File: config.mk
export PLATFORM = ihp-sg13g2
export DESIGN_NAME = wb_stage_flat
export DESIGN_NICKNAME = d
export VERILOG_FILES = /design/src/rtl/mips_pkg.sv /design/src/rtl/wb_stage_if.sv /design/src/rtl/wb_timeout_ctr.sv /design/src/rtl/wb_stage.sv /design/src/flat_wrapper.sv
export SDC_FILE = /design/constraint.sdc
export NUM_CORES = 1
export LEC_CHECK = 0
export BUFFER_PORTS_ARGS = -buffer_cell sg13g2_buf_2
export CORE_UTILIZATION = 30
export DETAILED_ROUTE_END_ITERATION = 12
export PLACE_DENSITY_LB_ADDON = 0.2
export SYNTH_ARGS = -nofsm -noshare
export SYNTH_HDL_FRONTEND = slang
export SYNTH_SLANG_ARGS = --single-unit
export TNS_END_PERCENT = 20
File: constraint.sdc
create_clock -name CLK -period 3.1 [get_ports CLK]
set_input_delay 0.155 -clock CLK [delete_from_list [all_inputs] [get_ports CLK]]
set_output_delay 0.155 -clock CLK [all_outputs]
set_load 0.01 [all_outputs]
File: src/rtl/mips_pkg.sv
// Shared MIPS pipeline definitions: datapath widths, the zero register, write-back FSM states.
// Latency: n/a (types and constants only).
// Backpressure: n/a.
package mips_pkg;

    localparam int MIPS_DATA_W = 32;
    localparam int MIPS_ADDR_W = 5;
    localparam int REG_ZERO    = 0;

    typedef enum logic [0:0] {
        IDLE      = 1'b0,
        WAIT_LOAD = 1'b1
    } wb_state_t;

endpackage

File: src/rtl/wb_stage_if.sv
// EX/MEM -> WB bundle, data-memory read response, and register-file write-back outputs.
// Latency: n/a (wiring only).
// Backpressure: stall_out flows back to the upstream stages.
interface wb_stage_if #(
    parameter int DATA_W = 32,
    parameter int ADDR_W = 5,
    parameter int CNT_W  = 32
);
    logic              valid_in;
    logic              RegWriteM;
    logic              MemtoRegM;
    logic [ADDR_W-1:0] write_addr_M;
    logic [DATA_W-1:0] ALUout_M;
    logic              dmem_rvalid;
    logic [DATA_W-1:0] dmem_rdata;
    logic              RegWriteW;
    logic [ADDR_W-1:0] wb_addr;
    logic [DATA_W-1:0] wb_data;
    logic              stall_out;
    logic              load_err;
    logic [CNT_W-1:0]  instret;

    // Upstream pipeline + memory side
    modport master (
        output valid_in, RegWriteM, MemtoRegM, write_addr_M, ALUout_M,
        output dmem_rvalid, dmem_rdata,
        input  RegWriteW, wb_addr, wb_data, stall_out, load_err, instret
    );

    // Write-back stage side
    modport slave (
        input  valid_in, RegWriteM, MemtoRegM, write_addr_M, ALUout_M,
        input  dmem_rvalid, dmem_rdata,
        output RegWriteW, wb_addr, wb_data, stall_out, load_err, instret
    );
endinterface

File: src/rtl/wb_timeout_ctr.sv
// Counts stall cycles spent on one outstanding load; flags when the budget is used up.
// Latency: expired is combinational from the registered count.
// Backpressure: none; clr has priority over en.
module wb_timeout_ctr #(
    parameter int TIMEOUT_CYC = 16
) (
    input  logic CLK,
    input  logic RST_N,
    input  logic clr,
    input  logic en,
    output logic expired
);
    localparam int CW = (TIMEOUT_CYC > 1) ? $clog2(TIMEOUT_CYC) : 1;

    logic [CW-1:0] cnt_q, cnt_d;

    // Next count: clear wins, otherwise step while enabled
    always_comb begin
        cnt_d = cnt_q;
        if (clr) begin
            cnt_d = '0;
        end else if (en) begin
            cnt_d = cnt_q + CW'(1);
        end
    end

    // Count register
    always_ff @(posedge CLK or negedge RST_N) begin
        if (!RST_N) begin
            cnt_q <= '0;
        end else begin
            cnt_q <= cnt_d;
        end
    end

    assign expired = (cnt_q == CW'(TIMEOUT_CYC - 1));

endmodule

File: src/rtl/wb_stage.sv
// MEM/WB register, ALU/load result select, load wait with timeout, retired-instruction count.
// Latency: 1 cycle for ALU ops and zero-wait loads; loads retire the edge after dmem_rvalid.
// Backpressure: stall_out (combinational) holds IF..MEM while a load waits for its data.
module wb_stage
    import mips_pkg::*;
#(
    parameter int DATA_W      = MIPS_DATA_W,
    parameter int ADDR_W      = MIPS_ADDR_W,
    parameter int TIMEOUT_CYC = 16,
    parameter int CNT_W       = 32
) (
    input  logic       CLK,
    input  logic       RST_N,
    wb_stage_if.slave  bus
);

    wb_state_t         state_q, state_d;
    logic              regwrite_q, regwrite_d;
    logic [ADDR_W-1:0] wb_addr_q, wb_addr_d;
    logic [DATA_W-1:0] wb_data_q, wb_data_d;
    logic              load_err_q, load_err_d;
    logic [CNT_W-1:0]  instret_q, instret_d;
    logic [ADDR_W-1:0] ld_addr_q, ld_addr_d;
    logic              ld_we_q, ld_we_d;
    logic              stall;
    logic              to_clr, to_en, to_expired;

    // The count tracks stall cycles for the current load, the presentation cycle included,
    // so expiry lands after exactly TIMEOUT_CYC stalled cycles.
    wb_timeout_ctr #(.TIMEOUT_CYC(TIMEOUT_CYC)) u_timeout (
        .CLK     (CLK),
        .RST_N   (RST_N),
        .clr     (to_clr),
        .en      (to_en),
        .expired (to_expired)
    );

    // Next-state, MEM/WB register contents and stall request
    always_comb begin
        state_d    = state_q;
        regwrite_d = 1'b0;
        wb_addr_d  = wb_addr_q;
        wb_data_d  = wb_data_q;
        load_err_d = load_err_q;
        instret_d  = instret_q;
        ld_addr_d  = ld_addr_q;
        ld_we_d    = ld_we_q;
        stall      = 1'b0;
        to_clr     = 1'b1;
        to_en      = 1'b0;
        unique case (state_q)
            IDLE: begin
                if (bus.valid_in) begin
                    if (!bus.MemtoRegM || bus.dmem_rvalid) begin
                        regwrite_d = bus.RegWriteM && (bus.write_addr_M != ADDR_W'(REG_ZERO));
                        wb_addr_d  = bus.write_addr_M;
                        wb_data_d  = bus.MemtoRegM ? bus.dmem_rdata : bus.ALUout_M;
                        instret_d  = instret_q + CNT_W'(1);
                    end else begin
                        ld_addr_d = bus.write_addr_M;
                        ld_we_d   = bus.RegWriteM;
                        state_d   = WAIT_LOAD;
                        stall     = 1'b1;
                        to_clr    = 1'b0;
                        to_en     = 1'b1;
                    end
                end
            end
            WAIT_LOAD: begin
                to_clr = 1'b0;
                stall  = !bus.dmem_rvalid;
                if (bus.dmem_rvalid) begin
                    regwrite_d = ld_we_q && (ld_addr_q != ADDR_W'(REG_ZERO));
                    wb_addr_d  = ld_addr_q;
                    wb_data_d  = bus.dmem_rdata;
                    instret_d  = instret_q + CNT_W'(1);
                    state_d    = IDLE;
                end else if (to_expired) begin
                    // Abandon the load: retire it as failed without a register write
                    load_err_d = 1'b1;
                    instret_d  = instret_q + CNT_W'(1);
                    state_d    = IDLE;
                end else begin
                    to_en = 1'b1;
                end
            end
            default: state_d = IDLE;
        endcase
    end

    // State and MEM/WB registers
    always_ff @(posedge CLK or negedge RST_N) begin
        if (!RST_N) begin
            state_q    <= IDLE;
            regwrite_q <= 1'b0;
            wb_addr_q  <= '0;
            wb_data_q  <= '0;
            load_err_q <= 1'b0;
            instret_q  <= '0;
            ld_addr_q  <= '0;
            ld_we_q    <= 1'b0;
        end else begin
            state_q    <= state_d;
            regwrite_q <= regwrite_d;
            wb_addr_q  <= wb_addr_d;
            wb_data_q  <= wb_data_d;
            load_err_q <= load_err_d;
            instret_q  <= instret_d;
            ld_addr_q  <= ld_addr_d;
            ld_we_q    <= ld_we_d;
        end
    end

    // Stall is forced low while reset is asserted, even if a load sits in EX/MEM
    assign bus.stall_out = stall && RST_N;
    assign bus.RegWriteW = regwrite_q;
    assign bus.wb_addr   = wb_addr_q;
    assign bus.wb_data   = wb_data_q;
    assign bus.load_err  = load_err_q;
    assign bus.instret   = instret_q;

endmodule

File: src/flat_wrapper.sv
// flat-port wrapper written by rule: the top's interface ports become plain ports
module wb_stage_flat import mips_pkg::*;
#(
    parameter int DATA_W      = MIPS_DATA_W,
    parameter int ADDR_W      = MIPS_ADDR_W,
    parameter int TIMEOUT_CYC = 16,
    parameter int CNT_W       = 32
)
  (CLK, RST_N, bus_valid_in, bus_RegWriteM, bus_MemtoRegM, bus_write_addr_M, bus_ALUout_M, bus_dmem_rvalid, bus_dmem_rdata, bus_RegWriteW, bus_wb_addr, bus_wb_data, bus_stall_out, bus_load_err, bus_instret);
  wb_stage_if #(.DATA_W(DATA_W), .ADDR_W(ADDR_W), .CNT_W(CNT_W)) bus_i ();
  input  logic CLK;
  input  logic RST_N;
  input wire logic [$bits(bus_i.valid_in)-1:0] bus_valid_in;
  input wire logic [$bits(bus_i.RegWriteM)-1:0] bus_RegWriteM;
  input wire logic [$bits(bus_i.MemtoRegM)-1:0] bus_MemtoRegM;
  input wire logic [$bits(bus_i.write_addr_M)-1:0] bus_write_addr_M;
  input wire logic [$bits(bus_i.ALUout_M)-1:0] bus_ALUout_M;
  input wire logic [$bits(bus_i.dmem_rvalid)-1:0] bus_dmem_rvalid;
  input wire logic [$bits(bus_i.dmem_rdata)-1:0] bus_dmem_rdata;
  output wire logic [$bits(bus_i.RegWriteW)-1:0] bus_RegWriteW;
  output wire logic [$bits(bus_i.wb_addr)-1:0] bus_wb_addr;
  output wire logic [$bits(bus_i.wb_data)-1:0] bus_wb_data;
  output wire logic [$bits(bus_i.stall_out)-1:0] bus_stall_out;
  output wire logic [$bits(bus_i.load_err)-1:0] bus_load_err;
  output wire logic [$bits(bus_i.instret)-1:0] bus_instret;
  assign bus_i.valid_in = bus_valid_in;
  assign bus_i.RegWriteM = bus_RegWriteM;
  assign bus_i.MemtoRegM = bus_MemtoRegM;
  assign bus_i.write_addr_M = bus_write_addr_M;
  assign bus_i.ALUout_M = bus_ALUout_M;
  assign bus_i.dmem_rvalid = bus_dmem_rvalid;
  assign bus_i.dmem_rdata = bus_dmem_rdata;
  assign bus_RegWriteW = bus_i.RegWriteW;
  assign bus_wb_addr = bus_i.wb_addr;
  assign bus_wb_data = bus_i.wb_data;
  assign bus_stall_out = bus_i.stall_out;
  assign bus_load_err = bus_i.load_err;
  assign bus_instret = bus_i.instret;
  wb_stage #(.DATA_W(DATA_W), .ADDR_W(ADDR_W), .TIMEOUT_CYC(TIMEOUT_CYC), .CNT_W(CNT_W)) u_core (.CLK(CLK), .RST_N(RST_N), .bus(bus_i));
endmodule
* Word-level counts from Yosys, hierarchy flattened
Cells that the tools add are included.
** Word-level totals
- Register bits :: 82
- Input port bits :: 75
- Output and inout bits :: 72
- Word-level logic and storage cells :: 61
** Operators by class
- Add/subtract/negate cells :: 2
- Eq/ne operators :: 5
- Multiplexer cells :: 29
- Bitwise logic cells :: 3
- Reduce and logical (&&, ||, !) cells :: 13
** Operators by type and width (number)
- $mux 32 :: 8
- $pmux 32 s2 :: 2
- $add 32x1->32 const B :: 1
- $mux 5 :: 3
- $reduce_and 3->1 :: 4
- $pmux 5 s2 :: 1
- $reduce_bool 5->1 :: 2
- $mux 1 :: 9
- $mux 4 :: 2
- $pmux 1 s2 :: 4
- $add 4x1->4 const B :: 1
- $eq 4x4->1 const B :: 1
- $ne 2x2->1 const B :: 2
- $logic_and 1x1->1 :: 3
- $ne 3x3->1 const B :: 1
- $not 1->1 :: 3
- $logic_not 1->1 :: 2
- $ne 2x1->1 const B :: 1
- $reduce_bool 2->1 :: 1
- $logic_or 1x1->1 :: 1

* Longest topological paths before layout
Gate-level depths: netlist (run 1).
- Word-level depth :: 7
- Gate-level depth with buffers :: 8
- Depth with buffers taken out :: 5

* Hierarchy
A second synthesis (run 1) with hierarchy kept.
** Second synthesis, totals
- Cells, all modules :: 383
- Area total of the unflattened synthesis :: 6943.7 um2
** By module, submodules not included
- wb_stage :: instances 1, cells each 367, area each 6618.9 um2, seq. area each 3821.1 um2
- wb_timeout_ctr :: instances 1, cells each 16, area each 324.8 um2, seq. area each 196.0 um2

* Least setup slack after synthesis (run 1)
Ideal clock, no wire load.
- Kind :: reg-to-reg
- Start point :: reg u_core.instret_q[2] (netlist: u_core.bus.instret[2])
- End point :: reg u_core.instret_q[25] (netlist: u_core.bus.instret[25])
- Setup time :: 0.124 ns
- Arrival :: 1.157 ns
- Required time :: 2.976 ns
- Setup slack :: 1.819 ns
- Stages on the path, launching flop included :: 7
- Buffers on the path :: 1
- Period minus slack after synthesis :: 1.281 ns
- Cells stage by stage :: dfrbpq_1 > and4_2 > nand3_1 > nor4_2 > buf_8 > nand4_1 > xnor2_1
** On the way
- Cells in the longest elaborated chain, start to end :: 4
- Elaborated cells between the ends (all ways) :: 6
- Classes of those cells :: 1 x add/sub; 5 x mux
** RTL lines
- start: declaration :: RTL line wb_stage.sv:22 : logic [CNT_W-1:0] instret_q, instret_d;
- start signal: assignment :: RTL line wb_stage.sv:108 : instret_q <= instret_d;
- $add 32x1->32 (*) :: RTL line wb_stage.sv:58, wb_stage.sv:76, wb_stage.sv:81
- $mux 32, on equally long branches :: RTL line wb_stage.sv:78, wb_stage.sv:54
- $mux 32, on equally long branches :: RTL line wb_stage.sv:72, wb_stage.sv:53
- $pmux 32 s2 (*) :: RTL line wb_stage.sv:51 : unique case (state_q)
Every way passes the cells marked *; elsewhere a longest branch is shown, timed or not. The select of a mux whose other input is x is not followed.
A chain may end at the register's enable or synchronous reset.

* Worst setup path in the final report (run 1)
- Start point :: reg u_core.state_q
- End point :: reg u_core.wb_data_q[11] (netlist: u_core.bus.wb_data[11])
** On the way
- Cells in the longest elaborated chain, start to end :: 3
- Elaborated cells between the ends (all ways) :: 6
- Classes of those cells :: 3 x eq/ne; 1 x mux; 1 x bitwise; 1 x reduce/logical
** RTL lines
- start: declaration :: RTL line wb_stage.sv:17 : wb_state_t state_q, state_d;
- start signal: assignment :: RTL line wb_stage.sv:103 : state_q <= state_d;
- $not 1->1 (no line)
- $ne 2x1->1 (no line) or $ne 2x2->1 (tied branches)
- $reduce_and 3->1 (no line)
- end signal: assignment :: RTL line wb_stage.sv:106 : wb_data_q <= wb_data_d;
- end: declaration :: RTL line wb_stage.sv:20 : logic [DATA_W-1:0] wb_data_q, wb_data_d;
Parallel ways exist; a longest one is shown, timed or not.

==> results of run 1 <==
## layout make-up
type / count / area, sq um / share of cell area
clock buffer: 17 / 749 / 0.0806
multi-input combinational: 219 / 2880 / 0.310
sequential: 82 / 4020 / 0.432
timing repair buffer: 176 / 1540 / 0.166
inverter: 5 / 27.2 / 0.00293
clock inverter: 14 / 76.2 / 0.00820
## per-stage QoR
step	area [sq um]	cells	power [uW]	hold slack [ns]	setup slack [ns]
2_1_floorplan	7040	319	1930	0.252	1.82
3_3_place_gp	8470	482	2140	0.268	1.54
3_5_place_dp	8470	482	2140	0.270	1.49
4_1_cts	9300	513	3300	0.0472	1.48
5_1_grt	9300	513	3390	0.0442	1.36
6_report	9300	513	3260	0.0691	1.51
## registers in the layout, indices dropped and copies added, names as in the netlist
name	cells
u_core.ld_we_q	1
u_core.ld_addr_q	5
u_core.bus.wb_addr	5
u_core.bus.instret	32
u_core.bus.wb_data	32
u_core.u_timeout.cnt_q	4
u_core.state_q	1
u_core.bus.RegWriteW	1
u_core.bus.load_err	1
## power by group
part	total [uW]	switching (uW)	internal, uW
Clock	1140	356	785
Combinational	407	184	223
Sequential	1720	74.7	1640
Total	3260	614	2650
## layout by cell type, fill, tap and decap left out, types with 3 or more instances in the layout
cell      instances
buf_2           146
buf_1            30
o21ai_1           7
nand2b_1          4
inv_1            19
nor3_1            3
and4_1            3
a21oi_1          13
dfrbpq_1         82
xor2_1            7
nand3_1           7
buf_16           16
mux2_1           70
nor2_1           11
and3_1            5
nand4_1          23
xnor2_1          25
and2_1           12
nand2_1          14
## worst paths after layout
check,from,endpoint,slack (ns),cells past startpoint
min,bus_RegWriteM,u_core.ld_we_q$_DFFE_PN0P_,0.07,2
min in group asynchronous,RST_N,u_core.bus.instret[24]$_DFFE_PN0P_,0.08,1
max reg2reg,u_core.state_q$_DFF_PN0_,u_core.bus.wb_data[11]$_DFFE_PN0P_,1.51,7
min reg2reg,u_core.bus.instret[31]$_DFFE_PN0P_,u_core.bus.instret[31]$_DFFE_PN0P_,0.28,1
max,u_core.state_q$_DFF_PN0_,u_core.bus.wb_data[11]$_DFFE_PN0P_,1.51,7
max in group asynchronous,RST_N,u_core.bus.wb_data[1]$_DFFE_PN0P_,2.07,5
## cells by family after synthesis
kind of cell	share of synthesized area
multiplexers	0.180
XOR/XNOR	0.0660
flip-flops	0.570
AO/OA/AOI/OAI	0.0296
AND/OR/NAND/NOR	0.133
buffers and inverters	0.0201
## routing by layer
layer   wire, microns  vias to the layer above
Metal3           6240                       27
Metal4             71                        0
Metal1              -                     1587
Metal2           8960                     1337
Metal5              0                        -
==> impl_metrics.csv, run 1 <==
group,metric,value,unit
synthesis,yosys-top-cells-area,"dfrbpq_1 (57%), mux2_1 (18%), xnor2_1 (5.2%)",
clock_network,cts_resized,0,
sta,finalHoldViolCount,0,
cells_and_area,area_growth,32.0,%
clock_network,ctsHtreeMaxLevel,4,
clock_network,clkTransAtPathRegs,0.03,ns
sta,drv_fanout,1,
floorplan,start_util,0.305,
cells_and_area,finalNetCount,576,
synthesis,ys.warnings.count,1,
synthesis,synthTopCellsByCount,"dfrbpq_1 (82), mux2_1 (70), xnor2_1 (25)",
sta,clock_skew,0.00490,ns
setup_path,crit_top_cell,"buf_1",
routing,vias,2951,
global_routing,antenna_found_initial,0,
pwr,leakagePower,0.918,uW
floorplan,die_x,188,microns
clock_network,cts.path.max_buffers,2,
sta,tightest_slew,0.412,ns
setup_path,path_delay_family,"buffers and inverters",
floorplan,die-area,35400,sq um
setup_path,path_class,"register to register",
floorplan,pin_count,147,
synthesis,ys_seq_area_frac,0.570,
global_routing,gr-usage-all-layers,0.0584,
global_routing,grt_busiest_layer,"Metal2",
setup_path,arrival,1.77,ns
setup_path,crit_fanout,8,
global_routing,grtUsagemetal2,0.153,
clock_network,insertion_delay,0.30,ns
synthesis,synth_flop_cell,"dfrbpq_1",
routing,via_per_inst,5.75,
setup_path,startpoint_type,"register",
synthesis,ys_ff_latch,82,
routing,drc_errors,0,
pwr,power_density,351,nW/um^2
placed_design,place_hpwl,12.2,mm
sta,setup_viol,0,
setup_path,slowest_delay,0.28,ns
floorplan,rows,40,
outcome,status,"complete, but fails checks",
sta,setup_tns,0,ns
global_routing,grt_pass1_wl,22.9,mm
clock_network,post-cts-setup-buffers,0,
clock_network,cts_made_buffers,17,
global_routing,use_metal4,0,
routing,wire_per_inst,29.8,microns
synthesis,synth_nets,394,
synthesis,syn_area_per_cell,22.1,sq um
clock_network,cts_root_buffer,"buf_8",
global_routing,grt_overflow_total,0,
clock_network,cts_hold_buf,0,
setup_path,crit_required,3.28,ns
synthesis,netlist_instances,319,
routing,antenna_left,0,
synthesis,synth_most_common_cell,"dfrbpq_1",
placed_design,finalWeightedCongestion,0.556,
global_routing,grt_max_degree,17,
setup_path,cp_slowest_cell,"buf_1",
cells_and_area,fin_util,0.403,
job,cap_viol_max_count,0,
sta,slew_violations,0,
sta,layout_worst_path_cycle_share,0.513,
placed_design,portBuffers,146,
clock_network,cts_tree,"done",
setup_path,path_cells,"buf_1, inv_1, nand2_1, o21ai_1, buf_1, buf_1, mux2_1",
cells_and_area,drive_above_1_share,0.327,
sta,max_freq,629,MHz
setup_path,setup.worst_path.end_class,"register",
pwr,ir_drop,3460,uV
worst_hold_path,hp-class,"input pin to register",
sta,slew_headroom,0.836,
synthesis,yosysTopAreaCell,"dfrbpq_1",
setup_path,cp.buffers_inverters,4,
routing,detail_route.first_pass.iterations,4,
outcome,violations,"fanout limit",
routing,wirelength,15.3,mm
synthesis,synth_cell_type_count,30,
routing,drt_iter0_markers,97,
cells_and_area,fill_cells,1446,
synthesis,synth_area,7040,sq um
floorplan,die_h,188,microns
global_routing,use_metal3,0.0880,
floorplan,tap_cells,0,
cells_and_area,num_antenna_cells,0,
sta,period_minus_slack,1.59,ns
synthesis,synth_top_cell_area_share,0.570,
floorplan,core_area,23100,sq um
sta,grt_setup_unrepaired,"no",
global_routing,grt_pass1_vias,3134,
clock_network,numClockSinks,82,
(Power assumes the default switching activity.)
==> inputs of run 2 (changes only) <==
--- a/config.mk
+++ b/config.mk
@@ -5,6 +5,7 @@
 export SDC_FILE = /design/constraint.sdc
 export NUM_CORES = 1
 export LEC_CHECK = 0
+export ABC_AREA = 1
 export BUFFER_PORTS_ARGS = -buffer_cell sg13g2_buf_2
 export CORE_UTILIZATION = 30
 export DETAILED_ROUTE_END_ITERATION = 12
==> constraint.sdc (replaced) <==
create_clock -name CLK -period 1.63 [get_ports CLK]
set_input_delay 0.0815 -clock CLK [delete_from_list [all_inputs] [get_ports CLK]]
set_output_delay 0.0815 -clock CLK [all_outputs]
set_load 0.01 [all_outputs]
==> run 2 against run 1 <==
  * The flow finishes with violations (fanout limit, setup timing)
  * Via count increased by 15%
  * First-iteration DRC count rose by 36%
  * Synthesized cell count up 25%
  * Wire length up 1.9%
  * Die area shrank 1.8%
  * Critical path depth increased by 6
  * Sequential share of layout area is 1.5 points lower
  * Hold slack lost 0.053 ns
  * Sequential cell count unchanged
  * Clock-buffer cell count is the same
  * Final area up 3.6%
  * Largest cell class unchanged
  * Largest power group unchanged
  * Highest routed layer is now Metal5
==> impl_metrics.csv, run 2 <==
group,metric,value,unit
floorplan,die_x,187,microns
placed_design,portBuffers,146,
setup_path,slowest_delay,0.19,ns
setup_path,setup.worst_path.end_class,"register",
setup_path,cp.buffers_inverters,0,
routing,wl_metal3,6.19,mm
sta,layout_worst_path_cycle_share,1.01,
sta,finalHoldViolCount,0,
synthesis,yosys-top-cells-area,"dfrbpq_1 (58%), o21ai_1 (6.3%), a21oi_1 (5.0%)",
routing,drt_iter0_markers,132,
global_routing,grt_max_degree,17,
pwr,power_density,644,nW/um^2
sta,setup_tns,-0.0118,ns
cells_and_area,area_growth,39.9,%
synthesis,synthTopCellsByCount,"dfrbpq_1 (82), o21ai_1 (48), nor2_1 (44)",
synthesis,synth_most_common_cell,"dfrbpq_1",
floorplan,die-area,34800,sq um
sta,tightest_slew,0.233,ns
cells_and_area,fin_util,0.432,
synthesis,ys_seq_area_frac,0.583,
setup_path,arrival,1.82,ns
synthesis,syn_area_per_cell,17.2,sq um
cells_and_area,drive_above_1_share,0.284,
placed_design,place_hpwl,12.6,mm
sta,period_minus_slack,1.64,ns
routing,antenna_left,0,
routing,wirelength,15.6,mm
routing,via_per_inst,5.31,
placed_design,placed_cells,585,
clock_network,cts.path.max_buffers,2,
floorplan,rows,39,
sta,slew_headroom,0.907,
sta,max_freq,609,MHz
synthesis,synth_flop_cell,"dfrbpq_1",
floorplan,die_h,187,microns
synthesis,synth_nets,475,
synthesis,synth_cell_type_count,22,
floorplan,tap_cells,0,
clock_network,numClockSinks,82,
sta,setup_viol,1,
pwr,ir_drop,9980,uV
cells_and_area,final_common_cell,"buf_2",
global_routing,grt_pass1_wl,23.2,mm
synthesis,synth_top_cell_area_share,0.583,
routing,drc_errors,0,
job,cap_viol_max_count,0,
floorplan,core_area,22300,sq um
sta,clock_skew,0.0149,ns
setup_path,cp_slowest_cell,"dfrbpq_1",
clock_network,clkTransAtPathRegs,0.03,ns
sta,setup_ws,-0.0118,ns
cells_and_area,finalNetCount,700,
synthesis,netlist_instances,400,
sta,drv_fanout,1,
clock_network,insertion_delay,0.30,ns
setup_path,startpoint_type,"register",
pwr,leakagePower,0.850,uW
outcome,status,"complete, but fails checks",
worst_hold_path,hp-class,"input pin to asynchronous set/reset pin",
setup_path,path_cells,"nand2_2, nor2b_2, nand2_2, nand2_2, nand4_1, nor3_2, nand4_1, nor3_2, nand4_1, nor3_2, nand2_1, nand2_1, nand2_1",
synthesis,ys_ff_latch,82,
clock_network,cts_made_buffers,17,
setup_path,crit_fanout,4,
cells_and_area,final_cells,637,
setup_path,path_class,"register to register",
clock_network,cts_tree,"done",
setup_path,crit_required,1.81,ns
routing,wl_metal2,9.22,mm
global_routing,grt_pass1_vias,3444,
global_routing,antenna_found_initial,0,
setup_path,path_delay_family,"simple AND/OR/NAND/NOR gates",
synthesis,synth_area,6890,sq um
global_routing,gr-usage-all-layers,0.0605,
synthesis,yosysTopAreaCell,"dfrbpq_1",
clock_network,ctsHtreeMaxLevel,4,
floorplan,pin_count,147,
placed_design,finalWeightedCongestion,0.546,
floorplan,start_util,0.309,
cells_and_area,final_cell_mix,"buf_2 (149), dfrbpq_1 (81), buf_1 (60)",
routing,vias,3383,
global_routing,grt_overflow_total,0,
sta,grt_setup_unrepaired,"yes",
sta,slew_violations,0,
routing,route.metal4.wl,132,microns
cells_and_area,num_antenna_cells,0,
clock_network,cts_root_buffer,"buf_8",
synthesis,ys.warnings.count,1,
outcome,violations,"fanout limit, setup timing",
routing,wire_per_inst,24.4,microns
routing,detail_route.first_pass.iterations,4,
-- run 2: power breakdown --
group | switching, uW | total (uW) | internal [uW]
clock | 667 | 2160 | 1490
combinational | 421 | 819 | 398
sequential | 120 | 3220 | 3100
-- run 2: worst paths after layout --
path                                                             from                                 end  cells past startpoint  slack [ns]
min in group CLK                                    bus_dmem_rdata[6]   u_core.bus.wb_data[6]$_DFFE_PN0P_                      3        0.02
worst max-delay path            u_core.u_timeout.cnt_q[1]$_DFFE_PN0P_  u_core.bus.instret[25]$_DFFE_PN0P_                     13       -0.01
worst min-delay path                                            RST_N   u_core.bus.wb_data[5]$_DFFE_PN0P_                      1        0.02
max in group asynchronous                                       RST_N   u_core.bus.instret[7]$_DFFE_PN0P_                      3        1.12
worst min register to register        u_core.bus.load_err$_DFFE_PN0P_     u_core.bus.load_err$_DFFE_PN0P_                      1        0.28
worst max register to register  u_core.u_timeout.cnt_q[1]$_DFFE_PN0P_  u_core.bus.instret[25]$_DFFE_PN0P_                     13       -0.01
-- run 2: through the flow --
stage | hold WS [ns] | worst slack [ns] | cell area [sq um] | total power [uW]
after floorplan | 0.179 | -0.103 | 6890 | 3590
after global placement | 0.266 | 0.0496 | 8530 | 4040
after detailed placement | 0.273 | -0.0371 | 8530 | 4060
after CTS | 0.00183 | -0.0422 | 9470 | 6260
after global routing | 0.00586 | -0.187 | 9630 | 6460
final | 0.0158 | -0.0118 | 9630 | 6200
-- run 2: area by class of cell --
cell class,instances,area [sq um]
multi-input cells,272,2600
clock inverters,14,76.2
inverters,29,160
flip-flops and latches,82,4020
repair buffers,223,2030
fillers,1391,12700
clock buffers,17,749
-- run 2: cells by family after synthesis --
group,after synthesis,synth area share
flip-flops,82,0.583
AO/OA/AOI/OAI,86,0.113
multiplexers,6,0.0158
buffers and inverters,46,0.0411
XOR/XNOR,25,0.0527
AND/OR/NAND/NOR,155,0.194
-- run 2: what timing repair did --
action | CTS | global route
pin swaps | 0 | 3
gates cloned | 0 | 0
setup buffers | 0 | 9
resized for setup | 0 | 4
endpoints found under the setup margin | 2 | 14
hold buffers | 7 | 5
endpoints found under the hold margin | 7 | 5
-- run 2: metal layers --
metal   track usage  part of all wire  vias up
Metal1            -                 -     1848
Metal2        0.159              0.59     1493
Metal3       0.0901              0.40       38
Metal4            0            0.0085        4
Metal5            0            0.0015        -
